--- src/rtl/div_pkg.sv ---
// -----------------------------------------------------------------------------
// div_pkg
// Shared types and helpers for the sequential restoring divider.
//   state_e    : divider FSM states (IDLE, RUN, DONE)
//   cnt_width  : width of the iteration counter, $clog2(width + 1), so that it
//                can hold the value WIDTH itself
// -----------------------------------------------------------------------------
package div_pkg;

  typedef enum logic [1:0] {
    IDLE = 2'd0,
    RUN  = 2'd1,
    DONE = 2'd2
  } state_e;

  function automatic int cnt_width(input int width);
    return $clog2(width + 1);
  endfunction

endpackage : div_pkg

--- src/rtl/div_addsub.sv ---
// -----------------------------------------------------------------------------
// div_addsub
// W-bit ripple-carry adder/subtractor. Subtraction is a + ~b + 1, so the same
// chain serves both operations.
//   a, b      : operands
//   sub       : 0 = a + b, 1 = a - b
//   sum       : W-bit result
//   carry_out : carry out of the MSB; for subtraction 1 means "no borrow"
// -----------------------------------------------------------------------------
module div_addsub #(
  parameter int W = 5
) (
  input  logic [W-1:0] a,
  input  logic [W-1:0] b,
  input  logic         sub,
  output logic [W-1:0] sum,
  output logic         carry_out
);

  logic [W-1:0] b_x;
  logic [W:0]   c;

  // Inverting B and injecting sub as the carry-in turns the adder into a
  // two's-complement subtractor.
  assign b_x = b ^ {W{sub}};

  always_comb begin
    // NOTE: every output of a combinational block gets a default before any
    // conditional code, otherwise synthesis infers a latch.
    sum  = '0;
    c    = '0;
    c[0] = sub;
    for (int i = 0; i < W; i++) begin
      sum[i]   = a[i] ^ b_x[i] ^ c[i];
      c[i+1]   = (a[i] & b_x[i]) | (a[i] & c[i]) | (b_x[i] & c[i]);
    end
  end

  assign carry_out = c[W];

endmodule : div_addsub

--- src/rtl/seq_restoring_divider.sv ---
// -----------------------------------------------------------------------------
// seq_restoring_divider
// Multi-cycle restoring divider producing one quotient bit per clock.
// Build option: define SIGNED_DIV_EN for two's-complement operands (magnitudes
// taken at load, signs applied when results are written); otherwise unsigned.
//   clk, rst_n   : clock, asynchronous active-low reset
//   start        : request, accepted in IDLE or DONE
//   dividend     : numerator, captured on the accepting edge
//   divisor      : denominator, captured on the accepting edge
//   busy         : high while iterating
//   done         : one-cycle pulse when results become valid
//   quotient     : result quotient, held until the next done
//   remainder    : result remainder, held until the next done
//   div_by_zero  : captured divisor was zero, valid with done and held
// -----------------------------------------------------------------------------
module seq_restoring_divider
  import div_pkg::*;
#(
  parameter int WIDTH = 4
) (
  input  logic             clk,
  input  logic             rst_n,
  input  logic             start,
  input  logic [WIDTH-1:0] dividend,
  input  logic [WIDTH-1:0] divisor,
  output logic             busy,
  output logic             done,
  output logic [WIDTH-1:0] quotient,
  output logic [WIDTH-1:0] remainder,
  output logic             div_by_zero
);

  localparam int CNT_W = cnt_width(WIDTH);

  state_e           state_q, state_d;
  logic [CNT_W-1:0] cnt_q, cnt_d;
  logic [WIDTH-1:0] r_q, r_d;          // partial remainder
  logic [WIDTH-1:0] q_q, q_d;          // dividend shifting out / quotient in
  logic [WIDTH-1:0] dsr_q, dsr_d;      // captured divisor magnitude
  logic             dbz_pend_q, dbz_pend_d;
  logic [WIDTH-1:0] quotient_q, quotient_d;
  logic [WIDTH-1:0] remainder_q, remainder_d;
  logic             div_by_zero_q, div_by_zero_d;
  logic             busy_q, busy_d;
  logic             done_q, done_d;

  // ---------------------------------------------------------------------------
  // Restoring step: {R,Q} << 1, then trial subtract at WIDTH+1 bits.
  // ---------------------------------------------------------------------------
  logic [WIDTH:0]   shifted;
  logic [WIDTH:0]   trial;
  logic             no_borrow;
  logic [WIDTH-1:0] r_step;
  logic [WIDTH-1:0] q_step;

  assign shifted = {r_q, q_q[WIDTH-1]};

  div_addsub #(.W(WIDTH + 1)) u_trial (
    .a         (shifted),
    .b         ({1'b0, dsr_q}),
    .sub       (1'b1),
    .sum       (trial),
    .carry_out (no_borrow)
  );

  // A kept trial result is always below the divisor, so WIDTH bits suffice.
  assign r_step = no_borrow ? trial[WIDTH-1:0] : shifted[WIDTH-1:0];
  assign q_step = {q_q[WIDTH-2:0], no_borrow};

  // ---------------------------------------------------------------------------
  // Operand conditioning and result sign fix-up.
  // ---------------------------------------------------------------------------
  logic [WIDTH-1:0] mag_dvd;
  logic [WIDTH-1:0] mag_dsr;
  logic [WIDTH-1:0] quo_fin;
  logic [WIDTH-1:0] rem_fin;
  logic             unused_trial;

  assign unused_trial = trial[WIDTH];

`ifdef SIGNED_DIV_EN
  logic             neg_quo_q, neg_quo_d;
  logic             neg_rem_q, neg_rem_d;
  logic [WIDTH:0]   neg_dvd, neg_dsr, neg_quo, neg_rem;
  logic [3:0]       neg_co;
  logic             unused_neg;

  div_addsub #(.W(WIDTH + 1)) u_neg_dvd (
    .a ('0), .b ({1'b0, dividend}), .sub (1'b1), .sum (neg_dvd), .carry_out (neg_co[0])
  );
  div_addsub #(.W(WIDTH + 1)) u_neg_dsr (
    .a ('0), .b ({1'b0, divisor}), .sub (1'b1), .sum (neg_dsr), .carry_out (neg_co[1])
  );
  div_addsub #(.W(WIDTH + 1)) u_neg_quo (
    .a ('0), .b ({1'b0, q_step}), .sub (1'b1), .sum (neg_quo), .carry_out (neg_co[2])
  );
  div_addsub #(.W(WIDTH + 1)) u_neg_rem (
    .a ('0), .b ({1'b0, r_step}), .sub (1'b1), .sum (neg_rem), .carry_out (neg_co[3])
  );

  // The most-negative value negates to itself, which read as unsigned is its
  // true magnitude, so no extra width is needed.
  assign mag_dvd = dividend[WIDTH-1] ? neg_dvd[WIDTH-1:0] : dividend;
  assign mag_dsr = divisor[WIDTH-1]  ? neg_dsr[WIDTH-1:0] : divisor;
  assign quo_fin = neg_quo_q ? neg_quo[WIDTH-1:0] : q_step;
  assign rem_fin = neg_rem_q ? neg_rem[WIDTH-1:0] : r_step;

  // A zero divisor keeps the all-ones quotient as is; the remainder sign
  // restore then gives back the original dividend.
  assign neg_quo_d = (dividend[WIDTH-1] ^ divisor[WIDTH-1]) && (divisor != '0);
  assign neg_rem_d = dividend[WIDTH-1];

  assign unused_neg = ^{neg_co, neg_dvd[WIDTH], neg_dsr[WIDTH],
                        neg_quo[WIDTH], neg_rem[WIDTH]};
`else
  assign mag_dvd = dividend;
  assign mag_dsr = divisor;
  assign quo_fin = q_step;
  assign rem_fin = r_step;
`endif

  // ---------------------------------------------------------------------------
  // Next-state logic.
  // ---------------------------------------------------------------------------
  always_comb begin
    state_d       = state_q;
    cnt_d         = cnt_q;
    r_d           = r_q;
    q_d           = q_q;
    dsr_d         = dsr_q;
    dbz_pend_d    = dbz_pend_q;
    quotient_d    = quotient_q;
    remainder_d   = remainder_q;
    div_by_zero_d = div_by_zero_q;
    busy_d        = 1'b0;
    done_d        = 1'b0;

    unique case (state_q)
      IDLE, DONE: begin
        state_d = IDLE;
        if (start) begin
          state_d    = RUN;
          busy_d     = 1'b1;
          cnt_d      = CNT_W'(WIDTH);
          r_d        = '0;
          q_d        = mag_dvd;
          dsr_d      = mag_dsr;
          dbz_pend_d = (divisor == '0);
        end
      end
      RUN: begin
        r_d    = r_step;
        q_d    = q_step;
        cnt_d  = cnt_q - CNT_W'(1);
        busy_d = 1'b1;
        if (cnt_q == CNT_W'(1)) begin
          state_d       = DONE;
          busy_d        = 1'b0;
          done_d        = 1'b1;
          quotient_d    = quo_fin;
          remainder_d   = rem_fin;
          div_by_zero_d = dbz_pend_q;
        end
      end
      default: state_d = IDLE;
    endcase
  end

  // ---------------------------------------------------------------------------
  // State registers.
  // ---------------------------------------------------------------------------
  // NOTE: there are no memories here, so every register is reset; this keeps
  // the outputs at 0 immediately when an operation is aborted.
  always_ff @(posedge clk or negedge rst_n) begin
    if (!rst_n) begin
      state_q       <= IDLE;
      cnt_q         <= '0;
      r_q           <= '0;
      q_q           <= '0;
      dsr_q         <= '0;
      dbz_pend_q    <= 1'b0;
      quotient_q    <= '0;
      remainder_q   <= '0;
      div_by_zero_q <= 1'b0;
      busy_q        <= 1'b0;
      done_q        <= 1'b0;
    end else begin
      // NOTE: non-blocking assignments so every register samples the values
      // from before the edge, independent of statement order.
      state_q       <= state_d;
      cnt_q         <= cnt_d;
      r_q           <= r_d;
      q_q           <= q_d;
      dsr_q         <= dsr_d;
      dbz_pend_q    <= dbz_pend_d;
      quotient_q    <= quotient_d;
      remainder_q   <= remainder_d;
      div_by_zero_q <= div_by_zero_d;
      busy_q        <= busy_d;
      done_q        <= done_d;
    end
  end

`ifdef SIGNED_DIV_EN
  // Sign flags only change on the accepting edge; loading them every cycle
  // start is accepted is harmless because they are unused outside RUN.
  always_ff @(posedge clk or negedge rst_n) begin
    if (!rst_n) begin
      neg_quo_q <= 1'b0;
      neg_rem_q <= 1'b0;
    end else if (start && (state_q != RUN)) begin
      neg_quo_q <= neg_quo_d;
      neg_rem_q <= neg_rem_d;
    end
  end
`endif

  assign busy        = busy_q;
  assign done        = done_q;
  assign quotient    = quotient_q;
  assign remainder   = remainder_q;
  assign div_by_zero = div_by_zero_q;

endmodule : seq_restoring_divider

--- config.mk ---
export PLATFORM = ihp-sg13g2
export DESIGN_NAME = seq_restoring_divider
export DESIGN_NICKNAME = d
export VERILOG_FILES = /design/src/rtl/div_pkg.sv /design/src/rtl/div_addsub.sv /design/src/rtl/seq_restoring_divider.sv
export SDC_FILE = /design/constraint.sdc
export NUM_CORES = 1
export LEC_CHECK = 0
export ABC_AREA = 1
export BUFFER_PORTS_ARGS = -buffer_cell sg13g2_buf_2
export CAP_MARGIN = 20
export CORE_MARGIN = 20
export CORE_UTILIZATION = 28
export CTS_BUF_LIST = sg13g2_buf_4
export CTS_CLUSTER_DIAMETER = 150
export CTS_CLUSTER_SIZE = 5
export DETAILED_ROUTE_END_ITERATION = 16
export PLACE_DENSITY = 0.46
export SKIP_CTS_REPAIR_TIMING = 1
export SYNTH_ARGS = -nofsm -noshare
export SYNTH_HDL_FRONTEND = slang
export SYNTH_SLANG_ARGS = --single-unit
--- constraint.sdc ---
create_clock -name clk -period 0.98 [get_ports clk]
set_input_delay 0.196 -clock clk [delete_from_list [all_inputs] [get_ports clk]]
set_output_delay 0.196 -clock clk [all_outputs]
set_load 0.1 [all_outputs]
--- ihp-sg13g2_excerpts/config.mk ---
# Excerpt of ihp-sg13g2/config.mk
# A value set with ?= is a default, which the design's own settings replace.
export DONT_USE_CELLS += \
sg13g2_lgcp_1 \
sg13g2_sighold \
sg13g2_slgcp_1 \
sg13g2_dfrbp_2
export MIN_ROUTING_LAYER    ?= Metal2
export MAX_ROUTING_LAYER    ?= Metal5
--- ihp-sg13g2_excerpts/tech.lef ---
# Excerpt of ihp-sg13g2/lef/sg13g2_tech.lef
LAYER Metal2
  TYPE ROUTING ;
  DIRECTION VERTICAL ;
  PITCH 0.48 ;
  WIDTH 0.20 ;
END Metal2
LAYER Metal3
  TYPE ROUTING ;
  DIRECTION HORIZONTAL ;
  PITCH 0.42 ;
  WIDTH 0.20 ;
END Metal3
LAYER Metal4
  TYPE ROUTING ;
  DIRECTION VERTICAL ;
  PITCH 0.48 ;
  WIDTH 0.20 ;
END Metal4
LAYER Metal5
  TYPE ROUTING ;
  DIRECTION HORIZONTAL ;
  PITCH 0.42 ;
  WIDTH 0.20 ;
END Metal5
# Excerpt of ihp-sg13g2/lef/sg13g2_stdcell.lef
SITE CoreSite
  CLASS CORE ;
  SIZE 0.48 BY 3.78 ;
END CoreSite
--- ihp-sg13g2_excerpts/setRC.tcl ---
# Excerpt of ihp-sg13g2/setRC.tcl
# Resistance in kohm and capacitance in pF, per um of wire. Final timing uses extracted values instead.
set_layer_rc -layer Metal2 -resistance 2.53519E-03 -capacitance 1.69121E-04
set_layer_rc -layer Metal3 -resistance 1.54329E-03 -capacitance 1.82832E-04
set_layer_rc -layer Metal4 -resistance 6.31424E-04 -capacitance 1.66454E-04
set_layer_rc -layer Metal5 -resistance 6.84051E-04 -capacitance 8.57431E-05
set_wire_rc -signal -resistance 2.07259E-03 -capacitance 1.73072E-04
set_wire_rc -clock -resistance 2.48603E-03 -capacitance 1.44812E-04
--- ihp-sg13g2_excerpts/cells.lib ---
/* An excerpt, not the whole library; the values are those that the flow read. Cells: for some kinds
   of gate, the type with the most total area after synthesis (run 1). It also covers part of the
   worst setup path after layout (run 1). Delay tables are given for some arcs of that path, cut to
   the rows and columns near its slews and loads. Everything else is left out. */
/* ihp-sg13g2/lib/sg13g2_stdcell_typ_1p20V_25C.lib */
library (sg13g2_stdcell_typ_1p20V_25C) {
  delay_model : table_lookup;
  capacitive_load_unit (1,pf);
  leakage_power_unit : "1pW";
  time_unit : "1ns";
  voltage_unit : "1V";
  input_threshold_pct_fall : 50;
  input_threshold_pct_rise : 50;
  nom_temperature : 25;
  nom_voltage : 1.2;
  output_threshold_pct_fall : 50;
  output_threshold_pct_rise : 50;
  slew_lower_threshold_pct_fall : 20;
  slew_lower_threshold_pct_rise : 20;
  slew_upper_threshold_pct_fall : 80;
  slew_upper_threshold_pct_rise : 80;
  operating_conditions (sg13g2_stdcell_typ_1p20V_25C) {
    process : 1;
    temperature : 25;
    voltage : 1.2;
  }
  lu_table_template (TIMING_DELAY_7x7ds1) {
    variable_1 : input_net_transition;
    variable_2 : total_output_net_capacitance;
  }
  cell (sg13g2_dfrbpq_1) {
    area : 48.9888;
    cell_leakage_power : 510.516;
    pin (Q) {
      direction : "output";
      function : "IQ";
    }
    pin (CLK) {
      direction : "input";
      capacitance : 0.00276968;
      rise_capacitance : 0.00296935;
      fall_capacitance : 0.00253673;
    }
    pin (D) {
      direction : "input";
      capacitance : 0.00141962;
      rise_capacitance : 0.00140953;
      fall_capacitance : 0.00142972;
    }
    pin (RESET_B) {
      direction : "input";
      capacitance : 0.00508666;
      rise_capacitance : 0.00509659;
      fall_capacitance : 0.00507838;
    }
    ff (IQ,IQN) {
      clear : "RESET_B'";
      clocked_on : "CLK";
      next_state : "D";
    }
  }
  cell (sg13g2_dfrbpq_2) {
    area : 50.8032;
    pin (Q) {
      direction : "output";
      function : "IQ";
      timing () {
        related_pin : "CLK";
        timing_sense : non_unate;
        timing_type : rising_edge;
        cell_rise (TIMING_DELAY_7x7ds1) {
          index_1 ("0.0186, 0.0966, 0.174");
          index_2 ("0.001, 0.0468");
          values ( \
            "0.167479, 0.239245", \
            "0.205028, 0.276785", \
            "0.230715, 0.302456" \
          );
        }
      }
    }
    pin (CLK) {
      direction : "input";
      capacitance : 0.00277906;
      rise_capacitance : 0.00297907;
      fall_capacitance : 0.00254571;
    }
    pin (D) {
      direction : "input";
      capacitance : 0.00142328;
      rise_capacitance : 0.00141333;
      fall_capacitance : 0.00143324;
    }
    pin (RESET_B) {
      direction : "input";
      capacitance : 0.00513072;
      rise_capacitance : 0.00514108;
      fall_capacitance : 0.00512209;
    }
    ff (IQ,IQN) {
      clear : "RESET_B'";
      clocked_on : "CLK";
      next_state : "D";
    }
  }
  cell (sg13g2_inv_2) {
    area : 7.2576;
    pin (Y) {
      direction : "output";
      function : "!(A)";
      timing () {
        related_pin : "A";
        timing_sense : negative_unate;
        timing_type : combinational;
        cell_fall (TIMING_DELAY_7x7ds1) {
          index_1 ("0.0186, 0.0966, 0.174");
          index_2 ("0.001, 0.0468");
          values ( \
            "0.0173028, 0.0716669", \
            "0.0342181, 0.117249", \
            "0.0429622, 0.15119" \
          );
        }
      }
    }
    pin (A) {
      direction : "input";
      capacitance : 0.00567488;
      rise_capacitance : 0.0057764;
      fall_capacitance : 0.00557335;
    }
  }
  cell (sg13g2_nand2_1) {
    area : 7.2576;
    cell_leakage_power : 81.2456;
    pin (Y) {
      direction : "output";
      function : "!(A*B)";
      timing () {
        related_pin : "A";
        timing_sense : negative_unate;
        timing_type : combinational;
        cell_fall (TIMING_DELAY_7x7ds1) {
          index_1 ("0.0186, 0.0966, 0.174");
          index_2 ("0.001, 0.0234, 0.039");
          values ( \
            "0.0301493, 0.124142, 0.187883", \
            "0.0529312, 0.165599, 0.230177", \
            "0.0657727, 0.201198, 0.27019" \
          );
        }
      }
    }
    pin (A) {
      direction : "input";
      capacitance : 0.00288593;
      rise_capacitance : 0.00292764;
      fall_capacitance : 0.00284422;
    }
    pin (B) {
      direction : "input";
      capacitance : 0.00297812;
      rise_capacitance : 0.00309603;
      fall_capacitance : 0.0028602;
    }
  }
  cell (sg13g2_o21ai_1) {
    area : 9.072;
    cell_leakage_power : 126.64;
    pin (Y) {
      direction : "output";
      function : "!((A1+A2)*B1)";
      timing () {
        related_pin : "A2";
        timing_sense : negative_unate;
        timing_type : combinational;
        cell_rise (TIMING_DELAY_7x7ds1) {
          index_1 ("0.0186, 0.0966");
          index_2 ("0.001, 0.0234");
          values ( \
            "0.0584838, 0.216364", \
            "0.0878974, 0.251992" \
          );
        }
      }
    }
    pin (A1) {
      direction : "input";
      capacitance : 0.00337155;
      rise_capacitance : 0.00346418;
      fall_capacitance : 0.00327892;
    }
    pin (A2) {
      direction : "input";
      capacitance : 0.0033406;
      rise_capacitance : 0.00352754;
      fall_capacitance : 0.00315366;
    }
    pin (B1) {
      direction : "input";
      capacitance : 0.00320963;
      rise_capacitance : 0.00329962;
      fall_capacitance : 0.00311964;
    }
  }
}
==> Word level (Yosys, flattened, before mapping) <==
Cells that the tools add are included.
{ "totals": {"inputBits": 11, "wordCells": 71, "output_inout_bits": 11, "ff_bits": 29} }
{ "classes": {"n_eq_ne": 5, "reduce_logical": 7, "muxes": 15, "n_bitwise": 32, "add_sub_neg": 1} }
{ "op_table": {"columns": ["operator", "count"], "rows": [
  ["$pmux 4 s2", 2],
  ["$and 1x1->1", 13],
  ["$mux 4", 3],
  ["$or 1x1->1", 10],
  ["$xor 1x1->1", 7],
  ["$pmux 3 s2", 1],
  ["$reduce_and 2->1", 3],
  ["$mux 1", 5],
  ["$not 4->5", 1],
  ["$logic_not 4->1", 1],
  ["$ne 2x2->1 const B", 2],
  ["$pmux 2 s2", 1],
  ["$eq 3x1->1 const B", 1],
  ["$mux 3", 1],
  ["$sub 3x1->3 const B", 1],
  ["$eq 2x1->1 const B", 1],
  ["$eq 2x2->1 const B", 1],
  ["$logic_not 2->1", 1],
  ["$mux 2", 1],
  ["$pmux 1 s2", 1],
  ["$reduce_bool 2->1", 1],
  ["$reduce_or 2->1", 1],
  ["$not 1->1", 1]
]} }

==> Logic depth before layout (Yosys ltp) <==
Gate-level depths: netlist (run 1).
{ "logic_depth": {"ltp_word": 18, "ltp_mapped": 12, "mapped_depth_nobuf": 12} }

==> By module <==
A second synthesis (run 1) with hierarchy kept.
{ "unflattened": {"hier_cells": 172, "hier_area_um2": 2665.2} }
{ "by_module_without_submodules": {"columns": ["module", "cells_per_inst", "area_each_um2", "seq_area_each_um2", "instances"], "rows": [
  ["seq_restoring_divider", 131, 2284.2, 1420.7, 1],
  ["div_addsub", 41, 381.0, 0.0, 1]
]} }

==> Worst setup path before layout (run 1) <==
OpenSTA, ideal clock, no wires.
{ "synth_path": {"path_type": "flip-flop to flip-flop", "start": "reg dsr_q[0]", "end": "reg remainder_q[0] (netlist: remainder[0])", "arrival_time_ps": 954, "path_buffers": 0, "required_ps": 860, "setup_ps": 120, "period_less_slack_ps": 1074, "stages_incl_launch_ff": 12, "slack_ps": -94, "cell_sequence": "dfrbpq_1 > inv_1 > o21ai_1 > nand3_1 > nand2_1 > nand3_1 > nand2_2 > nand2_2 > nand2_1 > nand2_2 > nand3_1 > nand2_1"} }
{ "synth_via": {"elab_chain_cells": 17, "elab_cells_between_ends": 23, "classes_between": "1 x mux; 22 x bitwise"} }
{ "synth_lines": {"columns": ["item", "line", "source"], "rows": [
  ["start, declared", "seq_restoring_divider.sv:39", "logic [WIDTH-1:0] dsr_q, dsr_d;"],
  ["start signal, assigned", "seq_restoring_divider.sv:194", "dsr_q <= dsr_d;"],
  ["$not 4->5 (no line) *", null, null],
  ["$and 1x1->1", "div_addsub.sv:35", "c[i+1] = (a[i] & b_x[i]) | (a[i] & c[i]) | (b_x[i] & c[i]);"],
  ["$or 1x1->1 (2 in series)", "div_addsub.sv:35", null],
  ["$and 1x1->1", "div_addsub.sv:35", null],
  ["$or 1x1->1 (2 in series)", "div_addsub.sv:35", null],
  ["$and 1x1->1", "div_addsub.sv:35", null],
  ["$or 1x1->1 (2 in series)", "div_addsub.sv:35", null],
  ["$and 1x1->1", "div_addsub.sv:35", null],
  ["$or 1x1->1 (2 in series)", "div_addsub.sv:35", null],
  ["$and 1x1->1", "div_addsub.sv:35", null],
  ["$or 1x1->1 (2 in series)", "div_addsub.sv:35", null],
  ["$mux 4 *", "seq_restoring_divider.sv:67", "assign r_step = no_borrow ? trial[WIDTH-1:0] : shifted[WIDTH-1:0];"],
  ["end signal, assigned", "seq_restoring_divider.sv:197", "remainder_q <= remainder_d;"],
  ["end, declared", "seq_restoring_divider.sv:42", "logic [WIDTH-1:0] remainder_q, remainder_d;"]
]} }
Every way passes the cells marked *; elsewhere a longest branch is shown, timed or not.
A chain may end at the register's enable or synchronous reset.

==> Final worst setup path (run 1) <==
Same ends and word-level chain as after synthesis.

==> The excerpt's cells in the synthesized netlist (run 1) <==
{ "synth_cells_by_type": {"columns": ["cell", "count", "area_um2"], "rows": [
  ["dfrbpq_1", 29, 1420.7],
  ["nand2_1", 32, 232.2],
  ["o21ai_1", 14, 127.0],
  ["inv_2", 2, 14.5],
  ["types not in the excerpt (14)", 66, 560.5],
  ["all cells", 143, 2355.0]
]} }

==> Slew, load and delay along the final worst setup path (run 1) <==
Loads are pin plus wire capacitance. Wire resistance can move a delay away from a plain table lookup.
{ "layout_launch": {"path_type": "flip-flop to flip-flop", "launch_clock_arrival_ns": 0.2203} }
{ "layout_arcs": {"columns": ["cell", "arc", "edges", "wire_delay_in_ns", "input_transition_ns", "load_pF", "arc_delay_ns"], "rows": [
  ["dfrbpq_2", "CLK to Q", "rise to rise", 0.0000, 0.0401, 0.0163, 0.2018],
  ["inv_2", "A to Y", "rise to fall", 0.0001, 0.0460, 0.0037, 0.0270],
  ["o21ai_1", "A2 to Y", "fall to rise", 0.0000, 0.0166, 0.0129, 0.1414],
  ["nand3_1", "A to Y", "rise to fall", 0.0001, 0.1567, 0.0063, 0.1203],
  ["nand2_1", "A to Y", "fall to rise", 0.0000, 0.0940, 0.0082, 0.0704],
  ["nand3_1", "C to Y", "rise to fall", 0.0001, 0.0552, 0.0101, 0.1250],
  ["nand2_2", "A to Y", "fall to rise", 0.0001, 0.1079, 0.0079, 0.0545],
  ["nand2_2", "A to Y", "rise to fall", 0.0001, 0.0422, 0.0317, 0.1056],
  ["nand2_1", "A to Y", "fall to rise", 0.0001, 0.1056, 0.0082, 0.0732],
  ["nand2_2", "A to Y", "rise to fall", 0.0001, 0.0570, 0.0077, 0.0543],
  ["nand3_1", "B to Y", "fall to rise", 0.0000, 0.0408, 0.0055, 0.0510],
  ["nand2_1", "A to Y", "rise to fall", 0.0001, 0.0506, 0.0019, 0.0434]
]} }
{ "layout_capture": {"arrival_time_ns": 1.2892, "required_ns": 1.0830, "slack_ns": -0.2062} }

==> impl_metrics.py, run 1 <==
metrics = {
    "global_routing": {
        "gr-total-overflow": 0,
        "grt_pass1_vias": 1156,
        "grt_max_degree": 9,
        "antenna_found_initial": 0,
        "grt_pass1_wl_um": 6860,
        "grt_usage_pct": 3.76,
    },
    "critical_path": {
        "crit_required_ps": 1080,
        "crit_arrival_ps": 1290,
        "cp-start-kind": "flop",
        "critPathKind": "reg -> reg",
        "max_stage_delay_ps": 200,
        "path_max_fanout": 8,
        "endpoint_kind": "flop",
        "ff2ff_path_depth": 11,
        "path_cells": "inv_2 -> o21ai_1 -> nand3_1 -> nand2_1 -> nand3_1 -> nand2_2 -> nand2_2 -> nand2_1 -> nand2_2 -> nand3_1 -> nand2_1",
        "slowest_stage": "dfrbpq_2",
    },
    "die": {
        "pin_count": 22,
        "taps": 0,
        "initial_utilization_pct": 29.7,
        "fp.dieW_um": 132,
        "core_sq_mm": 0.00793,
        "die-area_sq_mm": 0.0173,
        "die_h_um": 132,
        "rows": 23,
    },
    "cts": {
        "cts_buffer_depth": 2,
        "clock-sinks": 29,
        "insertion_delay_ps": 220,
        "clkSlewWorstSetupHoldPaths_ps": 40,
        "clock-root-buffer": "buf_4",
        "htreeDepth": 3,
        "cts_tree": "built",
        "numCtsBuffers": 9,
    },
    "logic_synthesis": {
        "yosysWarnings": 1,
        "synth_top_area_share_pct": 60.3,
        "ys_seq_area_share_pct": 60.3,
        "ys_ff_latch": 29,
        "synth_area_sq_mm": 0.00236,
        "synth_cell_type_count": 18,
        "postSynthAreaPerCell_sq_um": 16.5,
        "yosys-top-cells-area": "dfrbpq_1 60%, nand2_1 9.9%, nand3_1 6.5%, o21ai_1 5.4%, inv_1 4.2%",
        "syn_nets": 154,
        "yosys.area.top_type": "dfrbpq_1",
        "synthCells": 143,
    },
    "route": {
        "dr_total_vias": 1131,
        "first_iter_violations": 54,
        "via_per_inst": 5.41,
        "drtPass1Iterations": 4,
        "drt-wirelength-per-cell_um": 21.2,
        "drtAntennaViolNets": 0,
        "drc": 0,
        "finalWirelength_um": 4420,
    },
    "timing": {
        "setup_violations": 10,
        "setup_ws_ps": -206,
        "hold_ws_ps": 166,
        "min_period_ps": 1190,
        "hold_viol": 0,
        "final.setup_skew_ps": 7.81,
        "tightestPinTransition_ps": 227,
        "rsz0062_at_grt": "true",
        "clock.fmax_mhz": 843,
        "drv_fanout": 0,
        "report.final.slew_viol_count": 0,
        "slew_headroom_pct": 90.9,
        "fin_crit_sh_pct": 121,
    },
    "power": {
        "power_density_mw_per_mm2": 1800,
        "ir_worst_vdd_v": 0.0105,
        "leakage_nw": 321,
        "power_mw": 5.38,
    },
    "placed_design": {
        "postPlaceCellArea_sq_mm": 0.00275,
        "pre_cts_slack_ps": -153,
        "numPortBuffers": 21,
        "hpwl_um": 3380,
        "globalplace.congestion": 0.504,
        "dp_cells": 187,
    },
    "run": {
        "drv_cap": 0,
    },
    "layout": {
        "drive_above_1_share_pct": 23.9,
        "fin_cells": 209,
        "layout.nets": 215,
        "antennaDiodeCount": 0,
        "syn2layout_area_growth_pct": 26.7,
        "design_area_sq_mm": 0.00298,
        "nFillCells": 522,
    },
    "status": {
        "status": "finished, violations left",
        "violations": "negative setup slack",
    },
    "min_path": {
        "hp-class": "in -> reg",
        "whs_path_depth": 3,
    },
}
[worst max-delay path, delay by kind of cell (launching register included)]
| kind | cells | cell delay [ps] |
|---|---|---|
| AOI/OAI and AO/OA | 1 | 140 |
| buffers and inverters | 1 | 30 |
| DFF | 1 | 200 |
| and+or+nand+nor | 9 | 690 |
[placed cells by master (no fill, tap or decap), drive strengths merged]
cell type | synthesis | routed
a21o | 1 | 1
inv | 20 | 27
nand2 | 37 | 37
nor2 | 4 | 4
nor3 | 2 | 2
nand3 | 17 | 17
dfrbpq | 29 | 29
a21oi | 5 | 5
a22oi | 3 | 3
mux2 | 2 | 2
nand2b | 3 | 3
buf | 3 | 62
and2 | 2 | 2
o21ai | 14 | 14
nand4 | 1 | 1
[flip-flops by register name, indices dropped and copies added (netlist names)]
| register | count |
|---|---|
| dbz_pend_q | 1 |
| done | 1 |
| r_q | 4 |
| state_q | 2 |
| div_by_zero | 1 |
| quotient | 4 |
| busy | 1 |
| cnt_q | 3 |
| dsr_q | 4 |
| remainder | 4 |
| q_q | 4 |
[through the flow]
stage | setup TNS, ps | utilization, %
detailed placement | -1310 | 34.7
floorplan | -462 | -
CTS | -1500 | 36.8
global placement | -1150 | 34.7
global route | -2720 | 37.6
finish | -1890 | 37.6
[layout make-up]
cell class	instances	area (sq um)	share of cell area [%]
Multi-Input combinational cell	91	815	27.3
Inverter	20	116	3.89
Timing Repair Buffer	53	461	15.4
Sequential cell	29	1420	47.7
Clock inverter	7	38.1	1.28
Clock buffer	9	131	4.38
[per-layer routing]
| layer | part of all wire [%] | track usage (%) | routed length, um |
|---|---|---|---|
| Metal2 | 49 | 8.18 | 2170 |
| Metal3 | 49 | 6.98 | 2160 |
| Metal4 | 1.9 | 0 | 86 |
| Metal5 | 0 | 0 | 0 |
[Yosys cell counts (all sizes together)]
cell type  instances
a21o               1
nand2b             3
inv               20
nor2               4
nor3               2
o21ai             14
dfrbpq            29
nand4              1
and2               2
buf                3
mux2               2
a22oi              3
nand3             17
nand2             37
a21oi              5
[path summary, 6_finish.rpt]
check | startpoint | end | slack, ps
setup / recovery | dsr_q[0] | remainder[0] | -210
hold / removal | divisor[1] | dsr_q[1] | 170
setup reg to reg | dsr_q[0] | remainder[0] | -210
hold reg to reg | cnt_q[2] | cnt_q[2] | 290
max in group asynchronous | rst_n | state_q[0] | 500
min in group asynchronous | rst_n | cnt_q[1] | 180
[power by group]
group | switching, mW | total [mW] | internal, mW
Combinational | 1.45 | 2.18 | 0.734
Clock | 0.307 | 0.664 | 0.357
Sequential | 0.190 | 2.54 | 2.35
[logic make-up after synthesis]
group / Yosys count / synth area share (%)
flops: 29 / 60.3
simple gates: 66 / 23.1
buf+inv: 23 / 5.78
compound gates: 23 / 9.24
mux: 2 / 1.54
Power figures use the tool's default switching activity.
==> run 2, diff against run 1 <==
PLACE_DENSITY = 0.44   (was 0.46)
SYNTH_HIERARCHICAL = 1   (was unset)
TNS_END_PERCENT = 30   (was unset)
clock period = 1.33 ns   (was 0.98 ns; I/O delays follow)
==> impl_metrics.py, run 2 <==
metrics = {
    "status": {
        "status": "finished clean",
    },
    "route": {
        "drt-wirelength-per-cell_um": 22.5,
        "dr_total_vias": 1131,
        "via_per_inst": 5.33,
        "first_iter_violations": 38,
        "drtAntennaViolNets": 0,
        "finalWirelength_um": 4770,
        "drc": 0,
        "drtPass1Iterations": 4,
    },
    "critical_path": {
        "cp-start-kind": "flop",
        "worst-path-buf-inv": 2,
        "crit_required_ps": 1420,
        "path_max_fanout": 6,
        "max_stage_delay_ps": 200,
        "slowest_stage": "dfrbpq_2",
        "endpoint_kind": "flop",
        "critPathKind": "reg -> reg",
        "path_cells": "nand2_1 -> o21ai_1 -> inv_1 -> nand2_1 -> nand3_1 -> nand3_1 -> nand3_1 -> nand2_2 -> buf_4 -> o21ai_1 -> nand2_1 -> o21ai_1",
        "crit_arrival_ps": 1250,
        "path_delay_family": "simple AND/OR/NAND/NOR gates",
    },
    "die": {
        "taps": 0,
        "initial_utilization_pct": 30.0,
        "core_sq_mm": 0.00871,
        "die-area_sq_mm": 0.0186,
        "pin_count": 22,
        "rows": 24,
        "die_h_um": 137,
        "fp.dieW_um": 137,
    },
    "logic_synthesis": {
        "synth_area_sq_mm": 0.00261,
        "postSynthAreaPerCell_sq_um": 15.8,
        "synthCells": 165,
        "yosysWarnings": 4,
    },
    "layout": {
        "layout.nets": 222,
        "final_common_cell": "nand2_1",
        "antennaDiodeCount": 0,
        "fin_cells": 212,
        "final_cell_mix": "54 x nand2_1, 27 x dfrbpq_1, 21 x buf_2",
        "drive_above_1_share_pct": 20.8,
        "syn2layout_area_growth_pct": 16.8,
        "fin_util_pct": 35.0,
    },
    "timing": {
        "clock.fmax_mhz": 860,
        "rsz0062_at_grt": "false",
        "hold_viol": 0,
        "setup_ws_ps": 168,
        "tightestPinTransition_ps": 232,
        "slew_headroom_pct": 90.7,
        "min_period_ps": 1160,
        "final.setup_skew_ps": 4.47,
        "fin_crit_sh_pct": 87.4,
        "report.final.slew_viol_count": 0,
        "fin_setup_tns_ps": 0,
        "drv_fanout": 0,
        "setup_violations": 0,
    },
    "cts": {
        "clock-sinks": 29,
        "numCtsBuffers": 9,
        "clock-root-buffer": "buf_4",
        "cts_tree": "built",
        "insertion_delay_ps": 220,
        "htreeDepth": 3,
        "cts_buffer_depth": 2,
        "clkSlewWorstSetupHoldPaths_ps": 40,
    },
    "placed_design": {
        "hpwl_um": 3760,
        "numPortBuffers": 21,
        "globalplace.congestion": 0.464,
        "pre_cts_slack_ps": 79.5,
        "dp_cells": 200,
    },
    "global_routing": {
        "gr-total-overflow": 0,
        "grt_pass1_vias": 1168,
        "grt_usage_pct": 3.79,
        "grt_pass1_wl_um": 7320,
        "grt_max_degree": 9,
        "antenna_found_initial": 0,
    },
    "power": {
        "ir_worst_vdd_v": 0.00778,
        "p_switching_mw": 1.45,
        "seqPwrFrac_pct": 48.0,
        "leakage_nw": 363,
        "combPwrFrac_pct": 39.9,
        "switching_share_pct": 37.1,
        "p_clk_share_pct": 12.1,
        "power_mw": 3.91,
        "power_density_mw_per_mm2": 1280,
        "p_int_mw": 2.46,
    },
    "run": {
        "drv_cap": 0,
    },
    "min_path": {
        "hp-class": "in -> reg",
    },
}
[run 2: final timing paths]
| path | start | endpoint | slack (ps) | cells after the start |
|---|---|---|---|---|
| max in group asynchronous | rst_n | dsr_q[2] | 760 | 2 |
| worst max-delay path | dsr_q[0] | r_q[1] | 170 | 12 |
| worst max register to register | dsr_q[0] | r_q[1] | 170 | 12 |
| worst min-delay path | dividend[2] | q_q[2] | 240 | 3 |
| min in group asynchronous | rst_n | q_q[1] | 270 | 1 |
| worst min register to register | quotient[3] | quotient[3] | 290 | 2 |
[run 2: power groups by stage]
stage	Combinational (mW)	Clock [mW]	Sequential, mW
after floorplan	0.785	0	2.30
after global placement	1.54	0	1.88
after detailed placement	1.55	0	1.89
after CTS	1.55	0.484	1.88
after global routing	1.70	0.523	1.91
final	1.56	0.472	1.88
[run 2: area by class of cell]
| cell class | count | area (sq um) |
|---|---|---|
| fill | 590 | 5660 |
| clock buffer | 9 | 131 |
| tie | 7 | 50.8 |
| timing repair buffer | 32 | 278 |
| clock inverter | 3 | 16.3 |
| inverter | 16 | 99.8 |
| multi-input combinational | 116 | 1050 |
| sequential | 29 | 1420 |
[run 2: layer usage]
metal	vias up	track usage, %	wire, um
Metal1	633	-	-
Metal2	494	10.0	2760
Metal3	4	5.66	2000
Metal4	0	0	11
Metal5	-	0	0
[run 2: per-stage QoR]
| stage | cell area (sq um) | hold WS (ps) |
|---|---|---|
| 2_1_floorplan | 2650 | 275 |
| 3_3_place_gp | 2890 | 279 |
| 3_5_place_dp | 2890 | 280 |
| 4_1_cts | 3030 | 235 |
| 5_1_grt | 3050 | 231 |
| 6_report | 3050 | 242 |
[run 2: tightest hold or removal path, delay by kind of cell]
kind            cells  cell delay (ps)
simple gates        1               30
buf+inv             1               50
compound gates      1               50
==> run 3, diff against run 2 <==
ABC_AREA = 0   (was 1)
PLACE_DENSITY = 0.43   (was 0.44)
==> impl_metrics.py, run 3 <==
metrics = {
    "status": {
        "status": "finished, violations left",
        "violations": "negative setup slack",
    },
    "logic_synthesis": {
        "synth_area_sq_mm": 0.00280,
        "yosysWarnings": 4,
        "postSynthAreaPerCell_sq_um": 18.8,
        "synthCells": 149,
    },
    "critical_path": {
        "endpoint_kind": "flop",
        "crit_required_ps": 1420,
        "ff2ff_path_depth": 9,
        "worst-path-buf-inv": 0,
        "path_cells": "nor2b_2 -> or3_1 -> a21o_1 -> a221oi_1 -> nand2_1 -> and3_2 -> mux2_1 -> nand2_1 -> o21ai_1",
        "crit_top_cell": "nand2_1",
        "path_delay_family": "simple AND/OR/NAND/NOR gates",
        "max_stage_delay_ps": 210,
        "slowest_stage": "dfrbpq_2",
        "r2r_end": "r_q[2]",
        "worstSetupPathDepth": 9,
        "crit_arrival_ps": 1440,
        "r2r_setup_slack_ps": -20,
        "path_max_fanout": 6,
        "rr_startpoint": "r_q[0]",
        "critPathKind": "reg -> reg",
        "cp-start-kind": "flop",
    },
    "layout": {
        "design_area_sq_mm": 0.00320,
        "drive_above_1_share_pct": 21.4,
        "final_common_cell": "dfrbpq_1",
        "antennaDiodeCount": 0,
        "multiInputGateArea_sq_mm": 0.00114,
        "nFillCells": 625,
        "fin_util_pct": 34.1,
        "layout.area.seq_sq_mm": 0.00143,
        "syn2layout_area_growth_pct": 14.5,
        "final_cell_mix": "26 x dfrbpq_1, 22 x buf_2, 22 x buf_1",
        "layout.nets": 207,
    },
    "power": {
        "combPwrFrac_pct": 42.9,
        "switching_share_pct": 35.6,
        "p_switching_mw": 1.50,
        "p_clk_share_pct": 11.7,
        "p_int_mw": 2.71,
        "leakage_nw": 398,
        "seqPwrFrac_pct": 45.5,
        "power_density_mw_per_mm2": 1310,
        "ir_worst_vdd_v": 0.0154,
        "power_mw": 4.21,
    },
    "timing": {
        "slew_headroom_pct": 89.0,
        "fin_crit_sh_pct": 101,
        "hold_viol": 0,
        "report.final.slew_viol_count": 0,
        "fin_setup_tns_ps": -61.9,
        "setup_violations": 5,
        "clock.fmax_mhz": 742,
        "rsz0062_at_grt": "true",
        "final.setup_skew_ps": 6.86,
        "drv_fanout": 0,
        "min_period_ps": 1350,
        "setup_ws_ps": -18.3,
        "tightestPinTransition_ps": 275,
    },
    "die": {
        "pin_count": 22,
        "die_h_um": 140,
        "fp.dieW_um": 140,
        "die-area_sq_mm": 0.0196,
        "core_sq_mm": 0.00939,
        "rows": 25,
        "initial_utilization_pct": 29.8,
        "taps": 0,
    },
    "route": {
        "drt-wirelength-per-cell_um": 23.5,
        "metal2Wirelength_um": 2400,
        "first_iter_violations": 51,
        "drtPass1Iterations": 2,
        "drc": 0,
        "drtAntennaViolNets": 0,
        "dr_total_vias": 1133,
        "via_per_inst": 5.64,
        "metal3_length_um": 2310,
        "finalWirelength_um": 4720,
        "wl_metal4_um": 7,
    },
    "cts": {
        "clock-root-buffer": "buf_4",
        "cts_tree": "built",
        "cts_buffer_depth": 2,
        "clkSlewWorstSetupHoldPaths_ps": 40,
        "clock-sinks": 29,
        "htreeDepth": 3,
        "insertion_delay_ps": 220,
        "numCtsBuffers": 9,
    },
    "placed_design": {
        "postPlaceCellArea_sq_mm": 0.00300,
        "hpwl_um": 3660,
        "globalplace.congestion": 0.496,
        "numPortBuffers": 21,
    },
    "global_routing": {
        "grt_max_degree": 11,
        "grt_pass1_vias": 1203,
        "grt_pass1_wl_um": 7470,
        "grt_usage_pct": 3.55,
        "antenna_found_initial": 0,
        "gr-total-overflow": 0,
    },
    "min_path": {
        "hp-class": "in -> reg",
        "min_from": "dividend[1]",
        "whs_path_depth": 3,
        "hold_end": "q_q[1]",
    },
    "run": {
        "drv_cap": 0,
    },
}
[run 3: area by class of cell]
cell class              count  area share [%]
inverters                  14            2.38
tie cells                   4           0.907
clock buffers               9            4.08
flip-flops and latches     29            44.5
multi-input cells          94            35.7
clock inverters             7            1.19
repair buffers             44            11.2
[run 3: how the worst max path moves through the flow]
stage,startpoint,to,slack (ps)
after floorplan,dsr_q[0],remainder[1],8
after global placement,r_q[0],remainder[1],-20
after detailed placement,r_q[0],remainder[1],-40
after CTS,r_q[0],remainder[1],-70
after global routing,r_q[0],r_q[3],-110
final,r_q[0],r_q[2],-20
[run 3: through the flow]
step	cells	hold WS [ps]	setup WS [ps]
6_report	201	241	-18.3
4_1_cts	199	226	-68.3
2_1_floorplan	151	280	8.10
5_1_grt	201	217	-113
3_5_place_dp	183	309	-43.7
3_3_place_gp	183	307	-16.2
[run 3: worst register-to-register path, stage delays in order, from the launching register on]
cell and delay (ps):
dfrbpq_2 210, nor2b_2 90, or3_1 140, a21o_1 120, a221oi_1 170, nand2_1 80, and3_2 140, mux2_1 160
nand2_1 60, o21ai_1 50
[run 3: power groups by stage]
stage / logic, mW / registers (mW) / clock network, mW
2_1_floorplan: 1.03 / 2.33 / 0
3_3_place_gp: 1.78 / 1.92 / 0
3_5_place_dp: 1.78 / 1.92 / 0
4_1_cts: 1.78 / 1.91 / 0.508
5_1_grt: 1.96 / 1.95 / 0.536
6_report: 1.80 / 1.91 / 0.490
[run 3: layer usage]
metal	part of all wire [%]	GRT usage, %	vias up
Metal1	-	-	618
Metal2	51	8.09	511
Metal3	49	6.30	4
Metal4	0.15	0	0
Metal5	0	0	-
